## src/rtl/tt_game_pkg.sv

```systemverilog
// Shared types and default timing constants for the game board's input logic.
// Defaults assume a 10 MHz clk: 5 ms debounce and 2 s long-press.
package tt_game_pkg;

  typedef enum logic [1:0] {
    UP      = 2'd0,
    DB_DOWN = 2'd1,
    HELD    = 2'd2,
    DB_UP   = 2'd3
  } btn_state_t;

  localparam int BTN_DEBOUNCE_CYCLES   = 50000;
  localparam int BTN_LONG_PRESS_CYCLES = 20000000;

endpackage

```

## src/rtl/btn_sync.sv

```systemverilog
// Two-flop synchronizer for an active-low asynchronous input; resets to the idle level (1).
// Output lags the raw pin by two clk edges.
module btn_sync (
  input  logic clk,
  input  logic rst_n,
  input  logic din_n,
  output logic dout_n
);

  logic meta_n;

  always_ff @(posedge clk) begin
    if (!rst_n) begin
      meta_n <= 1'b1;
      dout_n <= 1'b1;
    end else begin
      meta_n <= din_n;
      dout_n <= meta_n;
    end
  end

endmodule

```

## src/rtl/btn_debounce.sv

```systemverilog
// Push-button debouncer with press/release strobes and optional long-press strobe.
// Long-press logic is built only when BTN_LONG_PRESS_EN is defined.
module btn_debounce
  import tt_game_pkg::*;
#(
  parameter int DEBOUNCE_CYCLES   = BTN_DEBOUNCE_CYCLES,
  parameter int LONG_PRESS_CYCLES = BTN_LONG_PRESS_CYCLES
) (
  input  logic clk,
  input  logic rst_n,
  input  logic btn_n_raw,
  output logic btn_pressed,
  output logic press_pulse,
  output logic release_pulse,
  output logic long_press_pulse
);

  localparam int DW = $clog2(DEBOUNCE_CYCLES);
  localparam logic [DW-1:0] DB_LAST = DW'(DEBOUNCE_CYCLES - 1);

  generate
    if (DEBOUNCE_CYCLES < 2 || LONG_PRESS_CYCLES <= DEBOUNCE_CYCLES) begin : g_bad_params
      $error("btn_debounce: need DEBOUNCE_CYCLES >= 2 and LONG_PRESS_CYCLES > DEBOUNCE_CYCLES");
    end
  endgenerate

  logic          sync_n;
  btn_state_t    state;
  logic [DW-1:0] cnt;
  logic          press_ev;
  logic          release_ev;

  btn_sync u_sync (
    .clk    (clk),
    .rst_n  (rst_n),
    .din_n  (btn_n_raw),
    .dout_n (sync_n)
  );

  assign press_ev   = (state == DB_DOWN) && !sync_n && (cnt == DB_LAST);
  assign release_ev = (state == DB_UP)   &&  sync_n && (cnt == DB_LAST);

  always_ff @(posedge clk) begin
    if (!rst_n) begin
      state         <= UP;
      cnt           <= '0;
      btn_pressed   <= 1'b0;
      press_pulse   <= 1'b0;
      release_pulse <= 1'b0;
    end else begin
      press_pulse   <= press_ev;
      release_pulse <= release_ev;
      case (state)
        UP: begin
          if (!sync_n) begin
            state <= DB_DOWN;
            cnt   <= '0;
          end
        end
        DB_DOWN: begin
          if (sync_n) begin
            state <= UP;
          end else if (cnt == DB_LAST) begin
            state       <= HELD;
            btn_pressed <= 1'b1;
          end else begin
            cnt <= cnt + 1'b1;
          end
        end
        HELD: begin
          if (sync_n) begin
            state <= DB_UP;
            cnt   <= '0;
          end
        end
        DB_UP: begin
          // A low sample here is a release bounce; the button is still considered held.
          if (!sync_n) begin
            state <= HELD;
          end else if (cnt == DB_LAST) begin
            state       <= UP;
            btn_pressed <= 1'b0;
          end else begin
            cnt <= cnt + 1'b1;
          end
        end
        default: state <= UP;
      endcase
    end
  end

`ifdef BTN_LONG_PRESS_EN
  localparam int LW = $clog2(LONG_PRESS_CYCLES);
  localparam logic [LW-1:0] LP_LAST = LW'(LONG_PRESS_CYCLES - 1);

  logic [LW-1:0] lp_cnt;
  logic          holding;

  assign holding = (state == HELD) || (state == DB_UP);

  // Cleared only by an accepted press, so release bounces cannot re-arm the strobe;
  // the strobe is dropped if it would land on the release cycle.
  always_ff @(posedge clk) begin
    if (!rst_n) begin
      lp_cnt           <= '0;
      long_press_pulse <= 1'b0;
    end else begin
      long_press_pulse <= 1'b0;
      if (press_ev) begin
        lp_cnt <= '0;
      end else if (holding && lp_cnt != LP_LAST) begin
        lp_cnt <= lp_cnt + 1'b1;
        if (lp_cnt == LP_LAST - 1'b1 && !release_ev)
          long_press_pulse <= 1'b1;
      end
    end
  end
`else
  assign long_press_pulse = 1'b0;
`endif

endmodule
```

## config.mk

```make
export PLATFORM = ihp-sg13g2
export DESIGN_NAME = btn_debounce
export DESIGN_NICKNAME = d
export VERILOG_FILES = /design/src/rtl/tt_game_pkg.sv /design/src/rtl/btn_sync.sv /design/src/rtl/btn_debounce.sv
export SDC_FILE = /design/constraint.sdc
export NUM_CORES = 1
export LEC_CHECK = 0
export ABC_CLOCK_PERIOD_IN_PS = 2950
export BUFFER_PORTS_ARGS = -buffer_cell sg13g2_buf_4
export CORE_AREA = 17 17 80 83
export CTS_CLUSTER_DIAMETER = 30
export DETAILED_ROUTE_END_ITERATION = 12
export DIE_AREA = 0 0 97 100
export GPL_TIMING_DRIVEN = 0
export HOLD_SLACK_MARGIN = 0.15
export PLACE_DENSITY_LB_ADDON = 0.2
export SETUP_SLACK_MARGIN = 0.02
export SLEW_MARGIN = 20
export SYNTH_ARGS = -nofsm -noshare
export SYNTH_HDL_FRONTEND = slang
export SYNTH_SLANG_ARGS = --single-unit
```

## constraint.sdc

```tcl
create_clock -name clk -period 2.95 [get_ports clk]
set_clock_uncertainty 0.15 [all_clocks]
set_input_delay 0.59 -clock clk [delete_from_list [all_inputs] [get_ports clk]]
set_output_delay 0.59 -clock clk [all_outputs]
set_load 0.1 [all_outputs]
```

# Yosys cells after proc, flatten, opt, wreduce, memory -nomap -nowiden
# Cells that the tools add are included.
# Widths: inputs -> output; s select.
# word_totals
register_bits	23
latchBits	0
ramBits	0
mem_bits_ro	0
input_bits	3
output_inout_bits	4
wordCells	48
n_memories	0
# op_classes
add_sub_neg	1
mul	0
n_div	0
magnitude_cmp	0
n_eq_ne	12
n_shift	0
muxes	18
bitwise	0
reduce_logical	10
# ops
operator	count
$mux 16	5
$pmux 16 s4	1
$add 16x1->16 const B	1
$eq 16x16->1 const B	1
$mux 2	6
$ne 2x1->1 const B	4
$pmux 2 s4	1
$reduce_and 4->1	2
$reduce_and 5->1	1
$eq 2x2->1 const B	2
$logic_and 1x1->1	4
$mux 1	4
$ne 2x2->1 const B	2
$ne 3x1->1 const B	1
$ne 3x3->1 const B	1
$eq 2x1->1 const B	1
$logic_not 2->1	1
$pmux 1 s2	1
$reduce_bool 2->1	1
$logic_not 1->1	1

# Depth between registers and ports, before layout
# Gate-level depths: netlist of the first run.
# depth
word_depth	4
ltp_mapped	6
ltp_nobuf	5

# By module
# Synthesis of the first run repeated with hierarchy kept, for this count alone.
# unflattened
cells_unflattened	133
hier_area_um2	2240.8
# modules_own_cells
module	instances	cells_each	area_each_um2	seq_area_each_um2
btn_debounce	1	128	2117.4	1028.8
btn_sync	1	5	123.4	98.0

# Least setup slack after synthesis of the first run
# Ideal clock, no wire load.
# synth_timing
path_type	flip-flop to flip-flop
startpoint	reg cnt[4]
endpoint	reg btn_pressed
setup_ns	0.127
arrival_time_ns	0.955
required_ns	2.673
slack_ns	1.718
path_stages_with_launch	6
n_path_buf	0
synth_period_minus_slack_ns	1.232
path_cell_list	dfrbpq_1 > nor4_2 > nand4_1 > nor3_2 > a21o_1 > a21oi_1
# synth_between
elab_chain_cells	3
word_cells_on_any_way	4
classes_between	eq/ne: 3; reduce/logical: 1
# synth_lines
item	line	text
start, declared	btn_debounce.sv:29	logic [DW-1:0] cnt;
start signal, assigned	btn_debounce.sv:67	cnt <= cnt + 1'b1;
start signal, assigned	btn_debounce.sv:84	cnt <= cnt + 1'b1;
$eq 16x16->1 (*)	btn_debounce.sv:63, btn_debounce.sv:80	
$ne 2x1->1 (no line)	--	
$reduce_and 5->1 (no line) (*)	--	
end signal, assigned	btn_debounce.sv:47	btn_pressed <= 1'b0;
end signal, assigned	btn_debounce.sv:65	btn_pressed <= 1'b1;
end signal, assigned	btn_debounce.sv:82	btn_pressed <= 1'b0;
end, declared	btn_debounce.sv:12	output logic btn_pressed,
# Every way passes the cells marked *; elsewhere a longest branch is shown, timed or not.
# A chain may end at the register's enable or synchronous reset.

# Final worst setup path of the first run
# layout_timing
startpoint	reg u_sync.dout_n
endpoint	reg cnt[14]
# layout_between
elab_chain_cells	2
word_cells_on_any_way	5
classes_between	eq/ne: 4; reduce/logical: 1
# layout_lines
item	line	text
start, declared	btn_sync.sv:7	output logic dout_n
start signal, assigned	btn_sync.sv:18	dout_n <= meta_n;
$ne 2x2->1 (no line) / $ne 2x1->1 (equally long branches)	--	
$reduce_and 4->1 (no line) (*)	--	
# Marked as above.

==> summary by stage, run 1 <==
Die
During I/O placement, the number of pins put on the boundary was 7. From left edge to right edge, the die measures 97 um. The tap cell count is 0. The initial core utilization is 53.9%. The die covers 9700 um^2. The overall die height is 100 um. The total area inside the core boundary comes to 3770 um^2. The floorplan has 16 rows.

Logic synthesis
The total of flip-flops plus latches after synthesis is 23. The count of synthesis-stage warnings from yosys is 1. The netlist area before placement is 2030 um^2. The most used standard cell by instance count after synthesis is dfrbpq_1.

Averaged over all synthesized cells, the footprint is 17.4 um^2. By count the netlist is led by 23 x dfrbpq_1, 14 x nor2_1, 11 x nor3_1. The gate count of the mapped netlist is 117. The number of unique standard cell types used by synthesis is 24. The commonest register cell after synthesis is dfrbpq_1. Summing the sequential cell areas from Yosys gives 55.4% of the chip area.

The share of the synthesized area in the top cell type is 55.4%. Yosys attributes the largest share of cell area to dfrbpq_1 55%, nor2_1 5.0%, xor2_1 5.0%. The synthesized design spends more area on one cell type than any other, namely dfrbpq_1.

Hold path
The class of the tightest hold or removal check is flop to flop.

Setup path
Traced cell by cell, the critical path runs through xor2_1 > buf_2 > buf_1 > o21ai_1 > buf_1 > buf_1 > nor2_1. STA classifies the critical path startpoint as a flop. For this run, the slowest stage of the critical path takes 0.25 ns.

Data arrives at the worst endpoint at 1.44 ns. The maximum fanout along the worst path is 8. Among the stages of the critical path, the cell type that occurs most often is buf_1. STA classifies the critical path endpoint as a flop. The slowest cell on the critical path is dfrbpq_1. The required time of the worst setup path is 2.86 ns.

In this run the register-to-register setup slack is 1.42 ns. The critical setup path kind is flop to flop.

GRT
The via count of the first global-routing pass came to 808. Entering global routing, the biggest net connects 9 pins. The Metal2 global-route usage is 13.4%.

Global routing used 6.15% of the available Metal3 tracks. The global-route usage over all layers is 4.61%. The layer with the highest usage after global routing is Metal2. The number of antenna violations at the first check in global routing is 0. The total overflow left after global routing is 0. The Metal4 track utilization from global routing is 0%. The wire length of the first global-routing pass is 4.65 mm.

STA
The final clock period utilization by the worst path is 51.9%. The final count of hold timing violations is 0. The number of max-fanout violations in the final report is 0.

For the pin with the worst max-slew slack, the measured transition is 0.266 ns. Setup violations remaining at the end of the flow were counted as 0. The maximum clock frequency is 653 MHz. Setup repair after global routing left no endpoint under its margin. The post-layout minimum cycle time is 1.53 ns.

The setup TNS after final layout is 0 ns. The final-report max-slew violation count is 0. The headroom to the max-slew limit is 89.4%.

Route
The detailed router placed 831 vias in this run. The detailed-routing iteration count for the pre-antenna-repair pass is 4. The detail route stage leaves a number of antenna-violating nets equal to 0. The via density per instance is 5.40. Summed over all layers, the routed wires come to 2.75 mm. After detailed routing, the average wire length per cell comes to 17.8 um.

The number of remaining DRC errors is 0. The number of DRC markers after the initial detailed-route iteration is 53.

Final layout
Summing all multi-input logic gate instances after layout gives 806 um^2. The sequential cells in the finished layout cover a total of 1130 um^2. After the last flow step, the layout net total stands at 158.

The layout has 199 filler cells. The area of all placed cells without fillers is 2360 um^2. The count of cells in the finished layout, fillers not included, comes to 154. The antenna diode count is 0. The post-route netlist has 10.4% of its cells at a drive strength greater than 1. The area growth from synthesis to layout is 15.8%.

Clocking
TritonCTS built the clock tree. The number of buffers inserted during clock tree synthesis is 5. The longest clock path from root to sink contains 2 buffers. The clock drives 23 sinks. Clock-pin slew was measured on the worst setup and hold paths at 0.06 ns.

The clock reaches the later pin of the worst-skew pair after 0.20 ns. The clock root buffer master is buf_2. The level count of the clock H-tree is 2.

Post-CTS repair changed the size of 0 cells.

Job
The number of max-cap violations is 0.

Power and ir drop
Net switching is 14.6% of the power. In this run the power density over the cells is 229 nW/um^2. The analysis attributes to net switching a power of 0.0784 mW. Across the VDD grid, the largest voltage drop is 2140 uV. The proportion of power drawn by combinational gates is 4.1%. Internal power comes to 0.460 mW. The static leakage is 97.1 nW. The part of the power in registers is 78.1%.

The clock network burns 17.8% of the power.

Place
The detailed placer's ending HPWL is 2.08 mm. The cell area after placement is 2290 um^2. Once placement completed, the tool counted placed cells totaling 147. The quantity of I/O buffers inserted on ports is 5. At the end of routability-driven placement, the weighted congestion stood at 0.450.

Run status
The run finished with clean final reports.
final timing paths:
kind,startpoint,depth (start not counted),to
max,u_sync.dout_n$_SDFF_PN1_,7,cnt[14]$_SDFFE_PN0P_
min,cnt[3]$_SDFFE_PN0P_,2,cnt[3]$_SDFFE_PN0P_
max reg2reg,u_sync.dout_n$_SDFF_PN1_,7,cnt[14]$_SDFFE_PN0P_
min reg2reg,cnt[3]$_SDFFE_PN0P_,2,cnt[3]$_SDFFE_PN0P_
metal layers:
metal,vias to the layer above,routed length [um]
Metal1,466,-
Metal2,350,1550
Metal3,15,1100
Metal4,0,99
Metal5,-,0
state kept, by name (all words and copies together) (netlist names):
signal         cells
cnt               16
state              2
btn_pressed        1
press_pulse        1
release_pulse      1
u_sync.dout_n      1
u_sync.meta_n      1
final cells by class:
class / count / share of cell area (%)
flip-flops and latches: 23 / 47.8
inverters: 9 / 2.08
clock buffers: 5 / 1.93
clock inverters: 1 / 0.231
plain buffers: 4 / 1.62
tie cells: 24 / 7.40
multi-input cells: 79 / 34.2
repair buffers: 9 / 4.70
power groups by stage:
stage	Sequential, mW	Clock (mW)	Combinational (mW)
floorplan	0.432	0	0.0113
global placement	0.428	0	0.0202
detailed placement	0.428	0	0.0210
CTS	0.420	0.101	0.0218
global route	0.419	0.113	0.0245
finish	0.421	0.0958	0.0223
stage by stage:
step	setup WS, ns	hold slack [ns]	utilization, %	power (mW)
floorplan	1.72	0.102	-	0.443
global placement	1.57	0.108	60.0	0.449
detailed placement	1.43	0.113	60.6	0.449
CTS	1.42	0.164	62.4	0.542
global route	1.25	0.185	62.4	0.557
finish	1.42	0.160	62.4	0.539
kinds of logic (layout without fill, tap and decap cells):
logic type / count (synthesis) / count (layout) / share of synthesized area [%]
xor gates and xnor gates: 11 / 11 / 7.85
and+or+nand+nor: 53 / 53 / 24.7
buffers and inverters: 13 / 28 / 4.28
other: 2 / 24 / 0.714
DFF: 23 / 23 / 55.4
AOI/OAI and AO/OA: 15 / 15 / 7.05
cells in the final DEF (no fill, tap or decap), types with 4 or more instances in the layout:
cell | synthesis | routed
a21oi_1 | 6 | 6
nor3_1 | 11 | 11
xor2_1 | 7 | 7
nand4_1 | 7 | 7
nand3_1 | 5 | 5
inv_1 | 9 | 10
o21ai_1 | 7 | 7
nand2_1 | 6 | 6
dfrbpq_1 | 23 | 23
buf_4 | 1 | 6
tiehi | 1 | 23
nor2_1 | 14 | 14
xnor2_1 | 4 | 4
buf_1 | 2 | 5
buf_2 | 1 | 6
repair_timing:
| item | CTS | global route |
|---|---|---|
| setup endpoints to repair | 0 | 0 |
| hold endpoints to repair | 1 | 0 |
| hold buffers | 1 | 0 |
| setup buffers | 0 | 0 |
worst max-delay path: cells and delay by family (launching register included):
kind,cells,cell delay [ns]
buffers and inverters,4,0.56
AO/OA/AOI/OAI,1,0.15
XOR/XNOR,1,0.19
flip-flops,1,0.25
AND/OR/NAND/NOR,1,0.09
Note: power is estimated with default switching activity, not from simulation.
==> run 2, diff against run 1 <==
- ABC_CLOCK_PERIOD_IN_PS: 2950 -> 1300
- CORE_AREA: 17 17 80 83 -> default
- CORE_MARGIN: default -> 17
- CORE_UTILIZATION: default -> 52
- DIE_AREA: 0 0 97 100 -> default
- clock period: 2.95 -> 1.3 ns (I/O delays scaled with it)
==> summary by stage, run 2 (same netlist as run 1, synthesis figures left out) <==
GRT
The number of antenna violations at the first check in global routing is 0. The largest net degree at the start of global routing is 9. Global routing used 5.24% of the available tracks across all layers. The via count of the first global-routing pass is 878. After global routing the overflow that remains totals 0. The first global-routing pass estimated 5.23 mm of wire.

Final layout
Counting the fill cells in the layout gives 168. The number of flip-flops under the largest register name is 16. Leaving out fill and tap cells, the most frequent cells in the layout are 23 x tiehi, 15 x buf_1, 15 x dfrbpq_1. The final layout net count is 177. The largest registers in the layout are cnt: 16 flops, state: 2 flops. Cells with a size suffix above 1 make up 22.5% of the layout. The number of antenna diodes in the final layout is 0.

The finished cells cover 2630 um^2. Once layout is complete, the cells apart from fillers number 173. Counting flops per register, the top entry is cnt. The most common cell after layout, fill and taps aside is tiehi.

The area growth from synthesis to layout is 29.3%. Cells fill 70.2% of the core in the end.

STA
The final count of hold timing violations is 0. The final-report max-slew violation count is 0. Setup repair after global routing could not meet its margin everywhere. Based on the critical path, the design can be clocked at up to 770 MHz. The number of max-fanout violations in the final report came to 0.

The final number of setup-violating endpoints is 0. The slew of the pin with the lowest slew margin is 0.213 ns. The post-layout minimum cycle time is 1.30 ns. In this run the tightest slew margin relative to its limit is 91.5%.

Summed over all failing endpoints, the final setup total negative slack is 0 ns. Of the available clock period, the critical path in the final layout requires 99.9%.

Power and ir drop
Summing internal, switching and leakage power gives 1.25 mW. The analysis attributes to cell leakage a power of 84.6 nW. The peak ir drop on the vdd network is 2870 uV. In this run the power density over the cells is 474 nW/um^2.

Route
The count of nets left with antenna violations once routing finished came out at 0. The detailed-route via count is 961. In the routed design, unresolved DRC markers number 0. In this run, the number of DRC markers left after iteration 0 of detailed routing was 72. After detailed routing, the total wire length is 3.38 mm. Dividing the detail-routed wire length by the instance count gives 19.5 um.

The Metal3 wire length is 1.26 mm. Wire segments on Metal4 add up to 122 um in the final route. The detailed-routing iteration count for the pre-antenna-repair pass is 4. In the final routing, the length of wire on Metal2 measures 2.00 mm.

Using the TritonRoute via totals, the vias-per-cell ratio works out to 5.55.

Clocking
The number of buffers inserted during clock tree synthesis is 5. CTS built an H-tree with a depth of 2. The tree built by TritonCTS fans out to 23 sinks. The clock root buffer master is buf_2. The clock insertion delay at the later pin of the skew report is 0.20 ns. TritonCTS built the clock tree. Clock-pin slew was measured on the worst setup and hold paths at 0.07 ns. The maximum buffer depth of the clock tree is 2.

Place
The cell area after placement is 2290 um^2. The congestion estimate from routability-driven global placement came to 0.449. Port buffering added 5 buffers. Once placement completed, the tool counted placed cells totaling 147.

The wire-length estimate of the detail-placed layout is 2.12 mm.

Die
For this configuration, the core starts out at a cell density of 54.3%. 7 I/O pins were placed. The number of standard-cell rows in the floorplan is 16.

The die outline area is 9320 um^2. For this floorplan the total number of well-tap instances is 0. The floorplan step set the die height to 96.5 um.

The floorplan step set the die width to 96.5 um. The placeable core area is 3740 um^2.

Hold path
In this run the worst hold path is classified as flop to flop.

Setup path
The kind of end point of the critical path is a flop. The required time of the worst setup path is 1.23 ns. Of all nets on the critical path, the largest fanout is 6.

The critical setup path kind is flop to flop. Across all register-to-register paths, the minimum setup slack is 0.002 ns. For the worst setup path, the data arrival time is 1.23 ns. The launching element type of the critical path is a flop.

Run status
The flow ran to the end, and the final reports show no timing, DRC or antenna violations.

Job
The number of max-cap violations is 0.
==> run 2: worst paths after layout <==
check / start / endpoint / depth (start not counted)
setup / recovery: cnt[0]$_SDFFE_PN0P_ / cnt[10]$_SDFFE_PN0P_ / 7
hold / removal: state[1]$_SDFFE_PN0P_ / press_pulse$_SDFF_PN0_ / 1
setup reg to reg: cnt[0]$_SDFFE_PN0P_ / cnt[10]$_SDFFE_PN0P_ / 7
hold reg to reg: state[1]$_SDFFE_PN0P_ / press_pulse$_SDFF_PN0_ / 1
==> run 2: stage by stage <==
step / hold slack (ns) / setup WS [ns]
after CTS: 0.153 / 0.00563
after global placement: 0.107 / -0.0753
after floorplan: 0.102 / 0.0683
after detailed placement: 0.106 / -0.246
final: 0.152 / 0.00159
after global routing: 0.164 / -0.0822
==> run 2: worst max-delay path, cell delays in order (launching register included) <==
cell	delay [ns]
dfrbpq_2	0.22
nand4_1	0.12
buf_4	0.12
buf_1	0.08
nor3_2	0.12
nand2_1	0.13
or3_1	0.17
a21oi_1	0.08
==> run 2: what timing repair did <==
| item | 4_1_cts | 5_1_grt |
|---|---|---|
| gates cloned | 0 | 0 |
| gates resized for setup | 14 | 13 |
| endpoints found under the setup margin | 19 | 20 |
| pin swaps | 7 | 8 |
| hold endpoints to repair | 5 | 0 |
| hold buffers | 4 | 0 |
| setup buffers | 7 | 9 |
==> run 2: area by class of cell <==
type / instances / area [um^2] / area share (%)
Sequential cell: 23 / 1140 / 43.4
Multi-Input combinational cell: 79 / 860 / 32.7
Timing Repair Buffer: 28 / 314 / 11.9
Tie cell: 24 / 174 / 6.63
Inverter: 9 / 49.0 / 1.86
Clock buffer: 5 / 45.4 / 1.73
Buffer: 4 / 39.9 / 1.52
Clock inverter: 1 / 5.44 / 0.207
==> run 2: power by group <==
group          internal, mW  switching, mW
sequential            0.952        0.00301
combinational        0.0233         0.0420
clock                0.0792          0.146
total                  1.05          0.191
==> run 2: routing by layer <==
layer,track usage (%),share of wire (%),up-vias
Metal5,0,0,-
Metal4,0,3.6,0
Metal3,7.25,37,34
Metal2,14.8,59,423
Metal1,-,-,504
==> run 3, diff against run 2 <==
- CORE_MARGIN: 17 -> 20
==> summary by stage, run 3 (same netlist as run 1, synthesis figures left out) <==
Power and ir drop
The worst-case IR drop observed on VDD is 2830 uV. The design draws 1.25 mW. The areal power density over the cells is 452 nW/um^2.

Summed over all cells, the static leakage comes to 64.0 nW.

STA
The number of max-fanout violations in the final report is 0. The final count of hold timing violations was 0. The headroom to the max-slew limit is 91.9%.

Setup repair after global routing could not meet its margin everywhere. The worst hold margin is 0.179 ns. The final clock period utilization by the worst path is 102%.

Timing would allow up to 752 MHz. The least setup slack across all paths after layout is -0.0290 ns. The post-layout minimum cycle time is 1.33 ns. The final-report max-slew violation count is 0. The final number of setup-violating endpoints is 4. The slew of the pin with the lowest slew margin is 0.202 ns.

Die
The initial core utilization is 57.9%. The number of standard-cell rows in the floorplan is 15. The tap cell count is 0. Measured along the y axis, the die boundary spans 103 um. The number of placed I/O pins is 7. The die covers 10,500 um^2. The die width is 103 um. In this run the standard cell core region covers 3510 um^2.

Job
The number of max-cap violations is 0.

Clocking
The number of clock sinks is 23. Buffers inserted during clock tree synthesis total 5. After clock tree synthesis, the clock-pin slew on the worst setup and hold paths is 0.07 ns.

TritonCTS built the clock tree. Clock latency on the worst-skew pair, taken at its later pin, is 0.20 ns. No sink is reached through more buffers than the 2 on the longest clock path. The clock root buffer master is buf_2.

The H-tree was split into 2 levels.

Route
The detailed router finished its first iteration with 74 violations. After detailed routing, the number of remaining DRC violations is 0. Dividing the detail-routed via count by the number of cells gives 5.86. The first detailed-routing pass ran for 4 iterations. The detail route stage leaves a number of antenna-violating nets equal to 0.

Dividing the detail-routed wire length by the instance count gives 22.1 um. The detailed-route via count is 1,113. The total wirelength of the detailed-routed design is 4.20 mm.

Hold path
The class of the tightest hold or removal check is flop to flop.

Final layout
The most common cell after layout, fill and taps aside is buf_1. The number of antenna diodes in the final layout is 0. The count of placed standard cells in the final layout, fillers left out is 190. From synthesis to final layout, the design area changed by 36.0%.

In the final layout, flip-flops and latches occupy 1150 um^2. The count of fill cells added during filler insertion is 142. In the final design database the tool counted 194 nets.

Leaving out fill and tap cells, the most frequent cells in the layout are 29 x buf_1, 23 x tiehi, 14 x nor2_1. The area of combinational cells with multiple inputs is 856 um^2. In the final layout, the registers with the most flip-flops are cnt: 16 flops, state: 2 flops. Summing all non-filler instances in the final layout gives an area of 2770 um^2. The number of flip-flops under the largest register name is 16. The register containing the most flip-flops in the final layout is cnt. The proportion of layout cells with a drive suffix above 1 is 23.2%.

Place
Routability-driven placement finished with a final weighted congestion of 0.453. Timing analysis after detailed placement gives a worst setup slack of -0.227 ns. The detailed placer's ending HPWL is 2.10 mm.

After detailed placement, the total cell area comes to 2290 um^2. The count of placed standard cells including taps is 147. Buffers placed on the I/O ports in this run total 5.

GRT
The global-route usage over all layers is 4.79%. The via count of the first global-routing pass is 917. For this run the aggregate overflow at the end of global routing stands at 0. The number of antenna violations at the first check in global routing is 0. The largest net degree at the start of global routing is 9. The wire length of the first global-routing pass is 5.48 mm.

Setup path
The signal arrival time at the worst endpoint is 1.26 ns. The launching element type of the critical path is a flop. The maximum fanout along the worst path is 3. The worst setup path is captured at a flop. The required time of the worst setup path is 1.23 ns. The critical path is of the flop to flop type.

Run status
The run finished, with violations left. The final reports fail on setup timing.
run 3: cell types whose count changed in the layout (fill, tap and decap cells not counted), moves of 2 or more:
| cell | before | now |
|---|---|---|
| nor3_2 | 7 | 5 |
| nor3_1 | 5 | 7 |
| dfrbpq_1 | 15 | 11 |
| buf_1 | 15 | 29 |
| dfrbpq_2 | 8 | 12 |
| buf_4 | 6 | 8 |
run 3: cell type report:
| type | count | area share [%] |
|---|---|---|
| timing repair buffer | 45 | 16.1 |
| inverter | 9 | 1.77 |
| clock inverter | 1 | 0.197 |
| buffer | 4 | 1.44 |
| tie | 24 | 6.30 |
| clock buffer | 5 | 1.64 |
| sequential | 23 | 41.5 |
| multi-input combinational | 79 | 31.0 |
run 3: metrics by stage:
stage / setup TNS (ns) / util, %
2_1_floorplan: 0 / -
3_3_place_gp: -0.578 / 64.5
3_5_place_dp: -2.54 / 65.2
4_1_cts: 0 / 72.7
5_1_grt: -0.688 / 78.8
6_report: -0.0725 / 78.8
run 3: final timing paths:
| kind | from | endpoint | slack (ns) | cells past startpoint |
|---|---|---|---|---|
| worst max-delay path | cnt[4]$_SDFFE_PN0P_ | cnt[14]$_SDFFE_PN0P_ | -0.03 | 6 |
| worst min-delay path | cnt[3]$_SDFFE_PN0P_ | cnt[3]$_SDFFE_PN0P_ | 0.18 | 2 |
| worst max register to register | cnt[4]$_SDFFE_PN0P_ | cnt[14]$_SDFFE_PN0P_ | -0.03 | 6 |
| worst min register to register | cnt[3]$_SDFFE_PN0P_ | cnt[3]$_SDFFE_PN0P_ | 0.18 | 2 |
run 3: critical path: stages, from the launching register on:
cell      delay [ns]
dfrbpq_2        0.23
nand4_1         0.19
nor4_2          0.21
buf_2           0.13
nand4_1         0.12
xor2_1          0.13
nor2_1          0.06
run 3: routing by layer:
layer / up-vias / global-route usage [%] / wire length [um] / part of all wire, %
Metal1: 538 / - / - / -
Metal2: 499 / 13.8 / 2270 / 54
Metal3: 74 / 6.40 / 1520 / 36
Metal4: 2 / 0 / 401 / 9.5
Metal5: - / 0 / 10 / 0.24
run 3: power breakdown:
group | internal, mW | switching [mW]
combinational | 0.0226 | 0.0432
sequential | 0.952 | 0.00362
clock | 0.0794 | 0.149
run 3: repair_timing:
action                                 CTS  global route
setup endpoints to repair               19            19
setup buffers                           12            21
hold buffers                             5             0
pin swaps                                7            16
endpoints found under the hold margin    9             0
gates resized for setup                 15            16
